**config.mk**
```make
export PLATFORM = ihp-sg13g2
export DESIGN_NAME = sync_fifo_prog_flat
export DESIGN_NICKNAME = d
export VERILOG_FILES = /design/src/rtl/sync_fifo_pkg.sv /design/src/rtl/sync_fifo_prog_if.sv /design/src/rtl/sync_fifo_mem.sv /design/src/rtl/sync_fifo_prog.sv /design/src/flat_wrapper.sv
export SDC_FILE = /design/constraint.sdc
export NUM_CORES = 1
export LEC_CHECK = 0
export BUFFER_PORTS_ARGS = -buffer_cell sg13g2_buf_2
export CAP_MARGIN = 20
export CELL_PAD_IN_SITES_DETAIL_PLACEMENT = 2
export CELL_PAD_IN_SITES_GLOBAL_PLACEMENT = 2
export CORE_MARGIN = 20
export CORE_UTILIZATION = 45
export CTS_CLUSTER_DIAMETER = 40
export DETAILED_ROUTE_END_ITERATION = 8
export PLACE_DENSITY = 0.84
export SLEW_MARGIN = 10
export SYNTH_ARGS = -nofsm -noshare
export SYNTH_HDL_FRONTEND = slang
export SYNTH_SLANG_ARGS = --single-unit
```
**constraint.sdc**
```tcl
create_clock -name clk -period 1.78 [get_ports clk]
set_clock_uncertainty 0.15 [all_clocks]
set_input_delay 0.178 -clock clk [delete_from_list [all_inputs] [get_ports clk]]
set_output_delay 0.178 -clock clk [all_outputs]
set_load 0.02 [all_outputs]
```
**src/rtl/sync_fifo_pkg.sv**
```systemverilog
// Shared constants and helpers for the programmable-threshold sync FIFO.
// Pointer wrap is explicit so DEPTH need not be a power of two.
package sync_fifo_pkg;

    localparam int DEF_DATA_WIDTH = 16;
    localparam int DEF_DEPTH      = 8;

    function automatic int cnt_width(input int depth);
        return $clog2(depth + 1);
    endfunction

    function automatic int unsigned ptr_inc(
        input int unsigned ptr,
        input int unsigned depth
    );
        return (ptr == depth - 1) ? 32'd0 : ptr + 32'd1;
    endfunction

endpackage

```
**src/rtl/sync_fifo_prog_if.sv**
```systemverilog
// Write/read handshake, thresholds and status bundle of sync_fifo_prog.
// master drives requests and thresholds; slave is the FIFO.
interface sync_fifo_prog_if
    import sync_fifo_pkg::*;
#(
    parameter int DATA_WIDTH = DEF_DATA_WIDTH,
    parameter int DEPTH      = DEF_DEPTH
);
    localparam int CNT_WIDTH = cnt_width(DEPTH);

    logic                  write_en;
    logic                  read_en;
    logic [DATA_WIDTH-1:0] data_in;
    logic [CNT_WIDTH-1:0]  af_thresh;
    logic [CNT_WIDTH-1:0]  ae_thresh;
    logic [DATA_WIDTH-1:0] data_out;
    logic                  data_valid;
    logic [CNT_WIDTH-1:0]  count;
    logic                  full;
    logic                  empty;
    logic                  almost_full;
    logic                  almost_empty;
    logic                  overflow;
    logic                  underflow;

    modport master (
        output write_en, read_en, data_in, af_thresh, ae_thresh,
        input  data_out, data_valid, count, full, empty,
        input  almost_full, almost_empty, overflow, underflow
    );

    modport slave (
        input  write_en, read_en, data_in, af_thresh, ae_thresh,
        output data_out, data_valid, count, full, empty,
        output almost_full, almost_empty, overflow, underflow
    );

endinterface

```
**src/rtl/sync_fifo_mem.sv**
```systemverilog
// DEPTH x DATA_WIDTH storage: one synchronous write port, one async read.
// Contents are deliberately not reset.
module sync_fifo_mem #(
    parameter int DATA_WIDTH = 16,
    parameter int DEPTH      = 8,
    parameter int PTR_WIDTH  = 3
) (
    input  logic                  clk,
    input  logic                  we,
    input  logic [PTR_WIDTH-1:0]  waddr,
    input  logic [DATA_WIDTH-1:0] wdata,
    input  logic [PTR_WIDTH-1:0]  raddr,
    output logic [DATA_WIDTH-1:0] rdata
);

    logic [DATA_WIDTH-1:0] mem [DEPTH];

    always_ff @(posedge clk) begin
        if (we) begin
            mem[waddr] <= wdata;
        end
    end

    assign rdata = mem[raddr];

endmodule

```
**src/rtl/sync_fifo_prog.sv**
```systemverilog
// Single-clock FIFO with programmable almost flags and occupancy count.
// Define FIFO_FWFT_EN for first-word fall-through; default is a registered read.
module sync_fifo_prog
    import sync_fifo_pkg::*;
#(
    parameter int DATA_WIDTH = DEF_DATA_WIDTH,
    parameter int DEPTH      = DEF_DEPTH
) (
    input logic             clk,
    input logic             reset_n,
    sync_fifo_prog_if.slave bus
);

    localparam int CNT_WIDTH = cnt_width(DEPTH);
    localparam int PTR_WIDTH = $clog2(DEPTH);
    localparam logic [CNT_WIDTH-1:0] FULL_CNT = CNT_WIDTH'(DEPTH);

    logic [PTR_WIDTH-1:0]  wr_ptr;
    logic [PTR_WIDTH-1:0]  rd_ptr;
    logic [CNT_WIDTH-1:0]  count_q;
    logic [CNT_WIDTH-1:0]  count_nxt;
    logic                  full_q;
    logic                  empty_q;
    logic                  afull_q;
    logic                  aempty_q;
    logic                  ovf_q;
    logic                  unf_q;
    logic                  wr_acc;
    logic                  rd_acc;
    logic [DATA_WIDTH-1:0] rd_data;

    // A full FIFO still takes a write when a read frees the slot this edge.
    assign wr_acc = bus.write_en && (!full_q || bus.read_en);
    assign rd_acc = bus.read_en && !empty_q;

    always_comb begin
        count_nxt = count_q;
        unique case (1'b1)
            wr_acc && !rd_acc: count_nxt = count_q + 1'b1;
            rd_acc && !wr_acc: count_nxt = count_q - 1'b1;
            default:           count_nxt = count_q;
        endcase
    end

    always_ff @(posedge clk) begin
        if (!reset_n) begin
            wr_ptr   <= '0;
            rd_ptr   <= '0;
            count_q  <= '0;
            full_q   <= 1'b0;
            empty_q  <= 1'b1;
            afull_q  <= 1'b0;
            aempty_q <= 1'b1;
            ovf_q    <= 1'b0;
            unf_q    <= 1'b0;
        end else begin
            if (wr_acc) begin
                wr_ptr <= PTR_WIDTH'(ptr_inc(32'(wr_ptr), 32'(DEPTH)));
            end
            if (rd_acc) begin
                rd_ptr <= PTR_WIDTH'(ptr_inc(32'(rd_ptr), 32'(DEPTH)));
            end
            count_q  <= count_nxt;
            full_q   <= (count_nxt == FULL_CNT);
            empty_q  <= (count_nxt == '0);
            afull_q  <= (bus.af_thresh != '0) && (count_nxt >= bus.af_thresh);
            aempty_q <= (count_nxt <= bus.ae_thresh);
            ovf_q    <= bus.write_en && !wr_acc;
            unf_q    <= bus.read_en && !rd_acc;
        end
    end

    sync_fifo_mem #(
        .DATA_WIDTH(DATA_WIDTH),
        .DEPTH     (DEPTH),
        .PTR_WIDTH (PTR_WIDTH)
    ) u_mem (
        .clk  (clk),
        .we   (wr_acc),
        .waddr(wr_ptr),
        .wdata(bus.data_in),
        .raddr(rd_ptr),
        .rdata(rd_data)
    );

`ifdef FIFO_FWFT_EN
    assign bus.data_out   = empty_q ? '0 : rd_data;
    assign bus.data_valid = !empty_q;
`else
    logic [DATA_WIDTH-1:0] dout_q;
    logic                  dvalid_q;

    always_ff @(posedge clk) begin
        if (!reset_n) begin
            dout_q   <= '0;
            dvalid_q <= 1'b0;
        end else begin
            dvalid_q <= rd_acc;
            if (rd_acc) begin
                dout_q <= rd_data;
            end
        end
    end

    assign bus.data_out   = dout_q;
    assign bus.data_valid = dvalid_q;
`endif

    assign bus.count        = count_q;
    assign bus.full         = full_q;
    assign bus.empty        = empty_q;
    assign bus.almost_full  = afull_q;
    assign bus.almost_empty = aempty_q;
    assign bus.overflow     = ovf_q;
    assign bus.underflow    = unf_q;

endmodule

```
**src/flat_wrapper.sv**
```systemverilog
// flat-port wrapper written by rule: the top's interface ports become plain ports
module sync_fifo_prog_flat import sync_fifo_pkg::*;
#(
    parameter int DATA_WIDTH = DEF_DATA_WIDTH,
    parameter int DEPTH      = DEF_DEPTH
)
  (clk, reset_n, bus_write_en, bus_read_en, bus_data_in, bus_af_thresh, bus_ae_thresh, bus_data_out, bus_data_valid, bus_count, bus_full, bus_empty, bus_almost_full, bus_almost_empty, bus_overflow, bus_underflow);
  sync_fifo_prog_if #(.DATA_WIDTH(DATA_WIDTH), .DEPTH(DEPTH)) bus_i ();
  input logic clk;
  input logic reset_n;
  input wire logic [$bits(bus_i.write_en)-1:0] bus_write_en;
  input wire logic [$bits(bus_i.read_en)-1:0] bus_read_en;
  input wire logic [$bits(bus_i.data_in)-1:0] bus_data_in;
  input wire logic [$bits(bus_i.af_thresh)-1:0] bus_af_thresh;
  input wire logic [$bits(bus_i.ae_thresh)-1:0] bus_ae_thresh;
  output wire logic [$bits(bus_i.data_out)-1:0] bus_data_out;
  output wire logic [$bits(bus_i.data_valid)-1:0] bus_data_valid;
  output wire logic [$bits(bus_i.count)-1:0] bus_count;
  output wire logic [$bits(bus_i.full)-1:0] bus_full;
  output wire logic [$bits(bus_i.empty)-1:0] bus_empty;
  output wire logic [$bits(bus_i.almost_full)-1:0] bus_almost_full;
  output wire logic [$bits(bus_i.almost_empty)-1:0] bus_almost_empty;
  output wire logic [$bits(bus_i.overflow)-1:0] bus_overflow;
  output wire logic [$bits(bus_i.underflow)-1:0] bus_underflow;
  assign bus_i.write_en = bus_write_en;
  assign bus_i.read_en = bus_read_en;
  assign bus_i.data_in = bus_data_in;
  assign bus_i.af_thresh = bus_af_thresh;
  assign bus_i.ae_thresh = bus_ae_thresh;
  assign bus_data_out = bus_i.data_out;
  assign bus_data_valid = bus_i.data_valid;
  assign bus_count = bus_i.count;
  assign bus_full = bus_i.full;
  assign bus_empty = bus_i.empty;
  assign bus_almost_full = bus_i.almost_full;
  assign bus_almost_empty = bus_i.almost_empty;
  assign bus_overflow = bus_i.overflow;
  assign bus_underflow = bus_i.underflow;
  sync_fifo_prog #(.DATA_WIDTH(DATA_WIDTH), .DEPTH(DEPTH)) u_core (.clk(clk), .reset_n(reset_n), .bus(bus_i));
endmodule
```
# --- After elaboration in Yosys (flattened, before gate mapping) ---
# Memory sizes are Yosys's and may differ from the RTL's. A register that Yosys moved wholly into a read port is not among the register bits.
# Cells that the tools add are included.
# W data, S select, Z words.
op_classes:
  add_sub_neg: 4
  order_cmp: 2
  n_eq_ne: 3
  n_mux: 5
  reduce_logical: 15
op_table:
  columns: ["cell", "n"]
  rows:
  - ["$pmux W4 S2", 1]
  - ["$logic_and A1 B1 Y1", 7]
  - ["$add A3 B1 Y3 const B", 2]
  - ["$eq A3 B3 Y1 const B", 2]
  - ["$mux W3", 2]
  - ["$logic_not A1 Y1", 5]
  - ["$add A4 B1 Y4 const B", 1]
  - ["$eq A4 B4 Y1 const B", 1]
  - ["$ge A4 B4 Y1", 1]
  - ["$le A4 B4 Y1", 1]
  - ["$logic_not A4 Y1", 1]
  - ["$reduce_bool A4 Y1", 1]
  - ["$sub A4 B1 Y4 const B", 1]
  - ["$mux W1", 2]
  - ["$logic_or A1 B1 Y1", 1]
word_totals:
  ff_bits: 17
  mem_bits_rw: 128
  in_bits: 28
  out_inout_bits: 27
  mem_count: 1
memory_table:
  columns: ["memory", "words", "width", "rd", "rd_ports_with_merged_regs", "wr", "line_no", "source"]
  rows:
  - ["u_core.u_mem.mem", 8, 16, 1, 1, 1, "sync_fifo_mem.sv:16", "logic [DATA_WIDTH-1:0] mem [DEPTH];"]

# --- Longest topological paths before layout ---
# Gate-level depths: netlist of run 1.
depth:
  ltp_word: 8
  ltp_mapped: 8

# --- By module ---
# Synthesis of run 1 repeated with hierarchy kept, for this count alone.
hier_totals:
  cells_unflattened: 522
  area_unflattened_um2: 13682.4
modules_own_cells:
  columns: ["module", "n_inst", "cells_each", "area_per_inst_um2"]
  rows:
  - ["sync_fifo_mem", 1, 361, 10888.2]
  - ["sync_fifo_prog", 1, 161, 2794.2]

# --- Worst setup path after synthesis of run 1 ---
# OpenSTA, ideal clock, no wires.
synth_path:
  path_kind: "reg2reg"
  startpoint: "reg u_core.count_q[1] (netlist: u_core.bus.count[1])"
  endpoint: "reg u_core.aempty_q (netlist: u_core.bus.almost_empty)"
  setup_ns: 0.128
  arrival_time_ns: 1.123
  t_required_ns: 1.502
  path_slack_ns: 0.380
  stages_incl_launch_ff: 9
  period_less_slack_ns: 1.400
  path_cell_list: "dfrbpq_1 buf_8 or2_2 nor3_2 a22oi_1 xor2_1 nor3_1 or3_1 o21ai_1"
synth_between:
  elab_chain_cells: 3
  word_cells_on_any_way: 4
synth_rtl:
  columns: ["element", "line_no", "source"]
  rows:
  - ["from (decl)", "sync_fifo_prog.sv:20", "logic [CNT_WIDTH-1:0] count_q;"]
  - ["from (signal assigned)", "sync_fifo_prog.sv:63", "count_q <= count_nxt;"]
  - ["$sub A4 B1 Y4 or $add A4 B1 Y4 (tied branches)", "sync_fifo_prog.sv:40, sync_fifo_prog.sv:39", null]
  - ["$pmux W4 S2 (*)", "sync_fifo_prog.sv:38", "unique case (1'b1)"]
  - ["$le A4 B4 Y1 (*)", "sync_fifo_prog.sv:67", "aempty_q <= (count_nxt <= bus.ae_thresh);"]
  - ["to (signal assigned)", "sync_fifo_prog.sv:67", null]
  - ["to (decl)", "sync_fifo_prog.sv:25", "logic aempty_q;"]
# Mark *: on every way between the ends. The rest lies on a longest branch, timed or not.
# A chain may end at the register's enable or synchronous reset.

# --- Worst setup path after layout of run 1 ---
layout_path:
  startpoint: "in bus_read_en"
  endpoint: "mem u_core.u_mem.mem[7][4]"
layout_between:
  elab_chain_cells: 4
layout_rtl:
  columns: ["element", "line_no", "source"]
  rows:
  - ["from (decl)", "flat_wrapper.sv:12", "input wire logic [$bits(bus_i.read_en)-1:0] bus_read_en;"]
  - ["$logic_or A1 B1 Y1", "sync_fifo_prog.sv:33", "assign wr_acc = bus.write_en && (!full_q || bus.read_en);"]
  - ["$logic_and A1 B1 Y1", "sync_fifo_prog.sv:33", null]
  - ["$mux W1", "sync_fifo_mem.sv:19", "if (we) begin"]
  - ["$mux W1 (implied by the code)", "sync_fifo_mem.sv:20", "mem[waddr] <= wdata;"]
  - ["to (decl)", "sync_fifo_mem.sv:16", null]
# Every way passes these cells.

==> results.txt, run 1 <==
WP data arrival = 1740 ps
starting density of the core = 46.4%
Pleak = 889 nW
Slowest-stage cell, CP = dlygate4sd3_1
worst-skew pair later-pin latency = 370 ps
layer with the highest usage = Metal2
register area share after synthesis = 57.4%
VDD IR max = 0.0115 V
Buf/Inv on CP = 3
Core ar. = 29600 um2
die span in y = 215 um
die footprint = 46100 um2
H-tree levels = 5
GRT Metal4 Usage = 0.0870%
Max Fclk = 0.610 GHz
grt Metal2 use = 20.6%
CTS Root Cell = buf_8
worst min-delay path category = input pin to flip-flop
I/O pin count = 55
Final #Nets = 869
CP required = 1880 ps
relative slew slack = 86.8%
Worst path most repeated cell = buf_2
CTS tree = built
CP startpoint kind = input pin
CTS buffer count = 49
well tap count = 0
Sw Share = 17.7%
critical path cell sequence = dlygate4sd3_1 -> buf_2 -> nand2b_1 -> nand4_1 -> nor2_1 -> buf_2 -> mux2_1
Synth Flop Type = dfrbpq_1
Yosys reg bits = 161
max-slew violations = 0
final core occ = 58.0%
synth warn = 1
synthesized cell area = 13700 um2
clock slew at reported path FFs = 30 ps
synth unique cells = 33
Metal3 global-route usage = 11.8%
DR pass1 iterations = 4
CP max FO = 8
max-fanout violation count = 1
Mean Syn Cell Area = 24.5 um2
antenna violations before repair = 0
Area contributors post-synth = dfrbpq_1 (57%), mux2_1 (19%), mux4_1 (8.9%)
HPWL after detailed placement = 19000 um
Setup CP Type = input pin to flip-flop
share of power burned in combinational logic = 11.4%
Filler cells = 1593
GRT Residual Overflow = 0
Fin. Hold Viols = 0
internal cell power = 9.30 mW
Synth area leader = dfrbpq_1
share of layout cells above drive strength 1 = 14.4%
RSZ-0062 raised after global routing = false
Rows = 45
GP Congestion = 0.472
slowest stage delay, CP = 350 ps
number of diodes = 0
CP Capture Type = flip-flop
crit path time final = 1640 ps
final setup TNS = 0 ps
share of the synthesized area in the top cell type = 57.4%
# clock sinks = 161
vias = 4825
largest net degree at the start of global routing = 17
worst-case clock buffer depth = 3
commonest cells after routing, fill and taps aside = dfrbpq_1 (161), tiehi (161), mux2_1 (144)
status = finished with violations
Top delay family on crit path = buffers and inverters
Max Cap Viol = 0
vias per cell = 5.74
Final period util = 92.0%
DR iter-0 viols = 138
Routed Antenna Nets = 0
PwrDens = 657 nW/um2
first-pass GRT wire length = 41200 um
drc violations = 0
failing checks = max-fanout violations
Clk pwr share = 34.3%
Routed WL = 26600 um
vias in the first global route = 5672
port bufs = 54
Seq pwr share = 54.3%
Worst Max-Slew Pin Slew = 331 ps
# setup viols final = 0
cts repair resizes = 0
gr usage total = 7.88%
synthesized instance count = 561
area delta synth->final = 25.1%
NetSw = 2.00 mW
WL/cell = 31.6 um
Die W = 215 um
==> synth_stat cells (2+ instances only) <==
cell,count
buf_4,2
nor4_1,2
dfrbpq_1,161
nor2b_1,2
nor3_1,5
a21o_1,3
xnor2_1,7
a22oi_1,4
o21ai_1,10
buf_2,21
xor2_1,6
buf_8,2
nand2_1,45
mux4_1,32
inv_1,8
buf_1,31
nand2b_1,6
mux2_1,144
nand3_1,8
and2_1,2
nor2_1,20
or2_2,2
nand3b_1,2
a221oi_1,3
a21oi_1,22
or3_1,2
nand4_1,3
==> layout make-up <==
class                      count  area [um2]  area share (%)
clock inverter                 1        5.44          0.0317
timing repair buffer         125        1270            7.37
tie                          161        1170            6.80
clock buffer                  49        1500            8.75
inverter                       8        43.5           0.253
sequential                   161        7890            45.9
multi-input combinational    335        5320            30.9
==> kinds of logic after synthesis <==
logic type / share of synthesized area, %
DFF: 57.4
buffers and inverters: 3.89
other: 0.0528
AOI/OAI and AO/OA: 3.13
and+or+nand+nor: 6.31
muxes: 27.9
xor gates and xnor gates: 1.37
==> sequential cells by signal, indices dropped and copies added (netlist names) <==
signal,flops
u_core.u_mem.mem,128
u_core.bus.data_out,16
u_core.bus.count,4
u_core.rd_ptr,3
u_core.wr_ptr,3
u_core.bus.almost_empty,1
u_core.bus.almost_full,1
u_core.bus.data_valid,1
u_core.bus.empty,1
u_core.bus.full,1
u_core.bus.overflow,1
u_core.bus.underflow,1
==> power by group through the flow <==
stage	Sequential, mW	Clock, mW	Combinational, mW
6_report	6.14	3.88	1.28
3_5_place_dp	6.18	0	1.24
4_1_cts	6.15	3.91	1.29
5_1_grt	6.20	4.08	1.40
2_1_floorplan	6.09	0	0.968
3_3_place_gp	6.14	0	1.19
==> metrics by stage <==
step           cells  worst slack (ps)  power, mW  hold WS (ps)  cell area [um2]
5_1_grt          840              32.9       11.7           117            17200
2_1_floorplan    721               380       7.06          93.4            14900
3_3_place_gp     765               184       7.34           134            15300
3_5_place_dp     765               176       7.42           138            15300
6_report         840               142       11.3          98.2            17200
4_1_cts          840               156       11.4          70.7            17200
==> metal layers <==
metal	wire, um	up-vias
Metal5	0	-
Metal3	11100	30
Metal1	-	2554
Metal4	231	0
Metal2	15200	2241
==> worst paths after layout <==
| path | slack (ps) | cells past startpoint | from | endpoint |
|---|---|---|---|---|
| worst max-delay path | 140 | 7 | bus_read_en | u_core.u_mem.mem[7][4] |
| worst min-delay path | 100 | 6 | bus_ae_thresh[0] | u_core.bus.almost_empty |
| worst max register to register | 160 | 7 | u_core.bus.count[0] | u_core.bus.almost_empty |
| worst min register to register | 140 | 2 | u_core.bus.data_out[1] | u_core.bus.data_out[1] |
==> worst register-to-register path, delay by kind of cell, from the launching register on <==
family / cells / stage delay, ps
AND/OR/NAND/NOR: 3 / 350
AO/OA/AOI/OAI: 2 / 230
XOR/XNOR: 1 / 280
flip-flops: 1 / 260
buffers and inverters: 1 / 220
==> timing repair <==
item,CTS,global route
setup buffers,0,0
hold buffers,25,0
endpoints found under the hold margin,137,0
Note: power is estimated with default switching activity, not from simulation.
==> run 2: changes to the inputs <==
Settings changed: GPL_TIMING_DRIVEN set to 0.
==> run 2 against run 1 <==
Against the previous run:
- the run still ends with max-fanout violations unresolved
- clock power hardly changed
- power grew 0.48%
- final cell count is 2.7% higher
- sequential share of layout area shrank 0.65 points
- register-to-register slack got worse by 80 ps
- non-clock buffer count is 23 higher
- sequential power about the same
- critical endpoint is now u_core.bus.almost_empty
- largest power group unchanged
==> results.txt, run 2 (synthesis results as in run 1) <==
Final period util = 95.5% (+3.5 points)
first-pass GRT wire length = 44200 um (+7.2%)
share of power burned in combinational logic = 11.9% (+0.5 points)
Metal3 WL = 12500 um (+12%)
Fin. Hold Viols = 0 (unchanged)
DR top layer = Metal4
Core ar. = 29600 um2 (unchanged)
WL/cell = 33.8 um (+6.8%)
Routed Antenna Nets = 0 (unchanged)
port bufs = 38 (-30%)
Metal4 wire len = 226 um (-2.2%)
H-tree levels = 5 (unchanged)
WP data arrival = 1790 ps (+50 ps)
worst min-delay path category = input pin to flip-flop
CP max FO = 8 (unchanged)
max FFs per register = 128 (unchanged)
Metal2 wire length = 16400 um (+8.0%)
I/O pin count = 55 (unchanged)
die footprint = 46100 um2 (unchanged)
clock slew at reported path FFs = 30 ps (about the same)
relative slew slack = 86.9% (+0.14 points)
failing checks = max-fanout violations
Routed WL = 29200 um (+9.7%)
# clock sinks = 161 (unchanged)
GRT Residual Overflow = 0 (unchanged)
number of diodes = 0 (unchanged)
GP Congestion = 0.469 (-0.53%)
max-slew violations = 0 (unchanged)
Final #Nets = 892 (+2.6%)
Clk pwr share = 34.1% (-0.2 points)
# setup viols final = 0 (unchanged)
NetSw = 2.03 mW (+1.6%)
vias per cell = 5.87 (+2.2%)
R2R depth = 9 (+2)
final setup TNS = 0 ps (unchanged)
Pleak = 881 nW (-0.89%)
Max Cap Viol = 0 (unchanged)
die span in y = 215 um (unchanged)
CTS buffer count = 49 (unchanged)
CTS Root Cell = buf_8
drc violations = 0 (unchanged)
largest net degree at the start of global routing = 17 (unchanged)
Filler cells = 1571 (-1.4%)
Worst Max-Slew Pin Slew = 328 ps (-3.41 ps)
area delta synth->final = 26.9%
internal cell power = 9.33 mW (+0.23%)
vias in the first global route = 5794 (+2.2%)
max-fanout violation count = 1 (unchanged)
vias = 5064 (+5.0%)
status = finished with violations
Place WS = -332 ps (-508 ps)
crit path time final = 1700 ps (+61.5 ps)
share of layout cells above drive strength 1 = 15.5% (+1.1 points)
DR pass1 iterations = 6 (+2)
commonest cells after routing, fill and taps aside = dfrbpq_1 (161), tiehi (161), mux2_1 (144)
HPWL after detailed placement = 21100 um (+11%)
Largest Register = u_core.u_mem.mem
Sw Share = 17.9% (+0.20 points)
Max Fclk = 0.588 GHz (-3.6%)
CTS tree = built
antenna violations before repair = 0 (unchanged)
final core occ = 58.8% (+0.84 points)
gr usage total = 8.64% (+0.75 points)
CP startpoint kind = flip-flop
PwrDens = 651 nW/um2 (-0.96%)
setup slack after layout = 80.4 ps (-61.5 ps)
worst-case clock buffer depth = 3 (unchanged)
DR iter-0 viols = 180 (+30%)
Die W = 215 um (unchanged)
Seq pwr share = 54.0% (-0.3 points)
well tap count = 0 (unchanged)
starting density of the core = 46.4% (unchanged)
Setup CP Type = flip-flop to flip-flop
Worst Hold Path Cells = 6 (unchanged)
FF-to-FF setup slack = 80 ps (-80 ps)
worst-skew pair later-pin latency = 370 ps (about the same)
Rows = 45 (unchanged)
CP Capture Type = flip-flop
VDD IR max = 0.0136 V (+18%)
CP required = 1870 ps (about the same)
-- run 2: cell count changes in the layout (fill, tap and decap cells not counted), sizes merged --
| cell | delta |
|---|---|
| buf | +23 |
-- run 2: path summary, 6_finish.rpt --
check	startpoint	end
worst max-delay path	u_core.bus.count[1]	u_core.bus.almost_empty
worst min-delay path	bus_ae_thresh[0]	u_core.bus.almost_empty
worst max register to register	u_core.bus.count[1]	u_core.bus.almost_empty
worst min register to register	u_core.bus.data_out[8]	u_core.bus.data_out[8]
-- run 2: metal layers --
layer / global-route usage [%] / vias to the layer above
Metal2: 22.3 / 2409
Metal3: 13.2 / 40
Metal1: - / 2615
Metal4: 0 / 0
Metal5: 0 / -
-- run 2: what timing repair did --
action | 4_1_cts | 5_1_grt
hold buffers | 25 | 0
resized for setup | 11 | 8
setup endpoints to repair | 54 | 48
endpoints found under the hold margin | 136 | 0
pin swaps | 0 | 2
setup buffers | 0 | 3
-- run 2: worst max-delay path, cell delays in order (launching register included) --
cell and delay, ps:
dfrbpq_1 190, buf_8 80, buf_1 140, or2_2 180
nor3_2 120, a21oi_1 100, xnor2_1 260, nor3_1 110
or3_1 170, o21ai_1 80
-- run 2: power by group through the flow --
stage	logic (mW)	registers, mW	clock network, mW
floorplan	0.968	6.09	0
global placement	1.22	6.12	0
detailed placement	1.29	6.17	0
CTS	1.35	6.13	3.91
global route	1.47	6.18	4.07
finish	1.35	6.13	3.87
-- run 2: area by class of cell --
type	count	area (um2)	area share, %
inverter	8	43.5	0.250
sequential	161	7890	45.2
buffer	56	497	2.85
clock inverter	1	5.44	0.0312
multi-input combinational	335	5340	30.6
clock buffer	49	1500	8.62
timing repair buffer	92	1000	5.73
tie	161	1170	6.70
-- run 2: stage by stage --
step | std cells | cell area (um2) | hold WS (ps) | total power, mW
6_report | 863 | 17400 | 76.4 | 11.4
5_1_grt | 863 | 17400 | 84.1 | 11.7
4_1_cts | 860 | 17400 | 52.0 | 11.4
3_5_place_dp | 785 | 15400 | 139 | 7.46
3_3_place_gp | 759 | 15300 | 132 | 7.34
2_1_floorplan | 721 | 14900 | 93.4 | 7.06
==> run 3: changes to the inputs <==
Settings changed: RECOVER_POWER set to 50.
==> run 3 against run 2 <==
Against the previous run:
- the run still ends with max-fanout violations unresolved
- sequential cell count unchanged
- via count up 0.39%
- global-route usage unchanged
- core utilization down 0.18 points
- design area down 0.31%
- power down 0.12%
- fmax down 0.63%
- combinational power about the same
- largest power group unchanged
- highest routed layer unchanged
==> results.txt, run 3 (synthesis results as in run 1) <==
number of diodes = 0 (unchanged)
GRT Residual Overflow = 0 (unchanged)
Routed WL = 29100 um (about the same)
first-pass GRT wire length = 44200 um (unchanged)
final core occ = 58.7% (-0.18 points)
failing checks = max-fanout violations
GP Congestion = 0.469 (unchanged)
Core ar. = 29600 um2 (unchanged)
Hold Startpoint = bus_ae_thresh[0]
Metal2 wire length = 16400 um (+0.12%)
CTS buffer count = 49 (unchanged)
share of power burned in combinational logic = 11.8% (about the same)
Tot Pwr = 11.3 mW (-0.12%)
critical path cell sequence = buf_8 -> buf_1 -> or2_2 -> nor3_2 -> a21oi_1 -> xnor2_1 -> nor3_1 -> or3_1 -> o21ai_1
max FFs per register = 128 (unchanged)
share of layout cells above drive strength 1 = 12.1% (-3.5 points)
Cell Count Post-Placement = 785 (unchanged)
Sw Share = 17.9% (about the same)
Pleak = 880 nW (-0.10%)
well tap count = 0 (unchanged)
CTS Root Cell = buf_8
worst-case clock buffer depth = 3 (unchanged)
Seq pwr share = 54.0% (about the same)
slowest stage delay, CP = 260 ps (about the same)
Post-Layout Cell Count = 863 (unchanged)
WP data arrival = 1800 ps (about the same)
PwrDens = 652 nW/um2 (+0.19%)
crit path time final = 1710 ps (+10.8 ps)
hold endpoint = u_core.bus.almost_empty
Clk pwr share = 34.1% (about the same)
R2R depth = 9 (unchanged)
DR iter-0 viols = 196 (+8.9%)
Max Fclk = 0.585 GHz (-0.63%)
die span in y = 215 um (unchanged)
largest net degree at the start of global routing = 17 (unchanged)
max-slew violations = 0 (unchanged)
CP max FO = 8 (unchanged)
Routed Antenna Nets = 0 (unchanged)
worst-skew pair later-pin latency = 370 ps (about the same)
Largest Register = u_core.u_mem.mem
relative slew slack = 87.3% (+0.40 points)
internal cell power = 9.31 mW (-0.13%)
Worst Max-Slew Pin Slew = 318 ps (-10.0 ps)
CP required = 1870 ps (about the same)
clock slew at reported path FFs = 30 ps (about the same)
starting density of the core = 46.4% (unchanged)
VDD IR max = 0.0135 V (-0.17%)
CP startpoint kind = flip-flop
Top delay family on crit path = simple AND/OR/NAND/NOR gates
Max Cap Viol = 0 (unchanged)
Final #Nets = 892 (unchanged)
drc violations = 0 (unchanged)
Place WS = -332 ps (unchanged)
WP depth = 9 (unchanged)
setup slack after layout = 69.6 ps (-10.8 ps)
die footprint = 46100 um2 (unchanged)
gr usage total = 8.64% (unchanged)
NetSw = 2.03 mW (about the same)
Slowest-stage cell, CP = xnor2_1
RR Startpoint = u_core.bus.count[1]
Fin. Hold Viols = 0 (unchanged)
vias per cell = 5.89 (+0.39%)
FF-to-FF setup slack = 70 ps (about the same)
Worst Setup SP = u_core.bus.count[1]
Filler cells = 1592 (+1.3%)
commonest cells after routing, fill and taps aside = dfrbpq_1 (161), tiehi (161), mux2_1 (144)
H-tree levels = 5 (unchanged)
Final period util = 96.1% (+0.61 points)
# clock sinks = 161 (unchanged)
vias in the first global route = 5794 (unchanged)
DR pass1 iterations = 6 (unchanged)
WL/cell = 33.8 um (about the same)
port bufs = 38 (unchanged)
RR Endpoint = u_core.bus.almost_empty
# setup viols final = 0 (unchanged)
I/O pin count = 55 (unchanged)
Metal3 WL = 12500 um (-0.28%)
vias = 5084 (+0.39%)
Buf/Inv on CP = 2 (unchanged)
WHS = 86.5 ps (+10.1 ps)
max-fanout violation count = 1 (unchanged)
Worst Hold Path Cells = 6 (unchanged)
CTS tree = built
Setup CP Type = flip-flop to flip-flop
antenna violations before repair = 0 (unchanged)
CP Capture Type = flip-flop
HPWL after detailed placement = 21100 um (unchanged)
area delta synth->final = 26.5%
Rows = 45 (unchanged)
worst min-delay path category = input pin to flip-flop
Die W = 215 um (unchanged)
status = finished with violations
Metal4 wire len = 226 um (unchanged)
==> run 3: area by class of cell <==
class	count	area [um2]	area share, %
Clock inverter	1	5.44	0.0313
Tie cell	161	1170	6.72
Multi-Input combinational cell	335	5340	30.7
Clock buffer	49	1500	8.65
Sequential cell	161	7890	45.4
Timing Repair Buffer	92	949	5.46
Buffer	56	494	2.84
Inverter	8	43.5	0.250
==> run 3: timing repair <==
| item | CTS | global route |
|---|---|---|
| hold buffers | 25 | 0 |
| pin swaps | 0 | 2 |
| endpoints found under the setup margin | 54 | 48 |
| resized for setup | 11 | 8 |
| setup buffers | 0 | 3 |
| hold endpoints to repair | 136 | 0 |
==> run 3: through the flow <==
stage,setup TNS (ps),cell area (um2)
6_report,0,17400
5_1_grt,-8.97,17400
4_1_cts,0,17400
3_5_place_dp,-16110,15400
3_3_place_gp,0,15300
2_1_floorplan,0,14900
==> run 3: worst reg2reg max path: stages, from the launching register on <==
cell	delay, ps
dfrbpq_1	190
buf_8	80
buf_1	140
or2_2	180
nor3_2	120
a21oi_1	100
xnor2_1	260
nor3_1	110
or3_1	170
o21ai_1	80
==> run 3: worst max path at each step <==
stage,endpoint,slack (ps)
final,u_core.bus.almost_empty,70
after global placement,u_core.bus.data_out[7],140
after global routing,u_core.u_mem.mem[7][12],-8
after floorplan,u_core.bus.almost_empty,380
after detailed placement,u_core.u_mem.mem[2][14],-330
after CTS,u_core.u_mem.mem[3][5],6
==> run 3: power groups by stage <==
stage,Clock [mW],Combinational [mW],Sequential (mW)
3_3_place_gp,0,1.22,6.12
3_5_place_dp,0,1.29,6.17
6_report,3.87,1.34,6.13
4_1_cts,3.91,1.35,6.13
5_1_grt,4.07,1.46,6.18
2_1_floorplan,0,0.968,6.09
==> run 3: metal layers <==
metal	vias up	GRT usage, %	part of all wire, %
Metal2	2430	22.3	56
Metal5	-	0	0
Metal1	2618	-	-
Metal3	36	13.2	43
Metal4	0	0	0.78
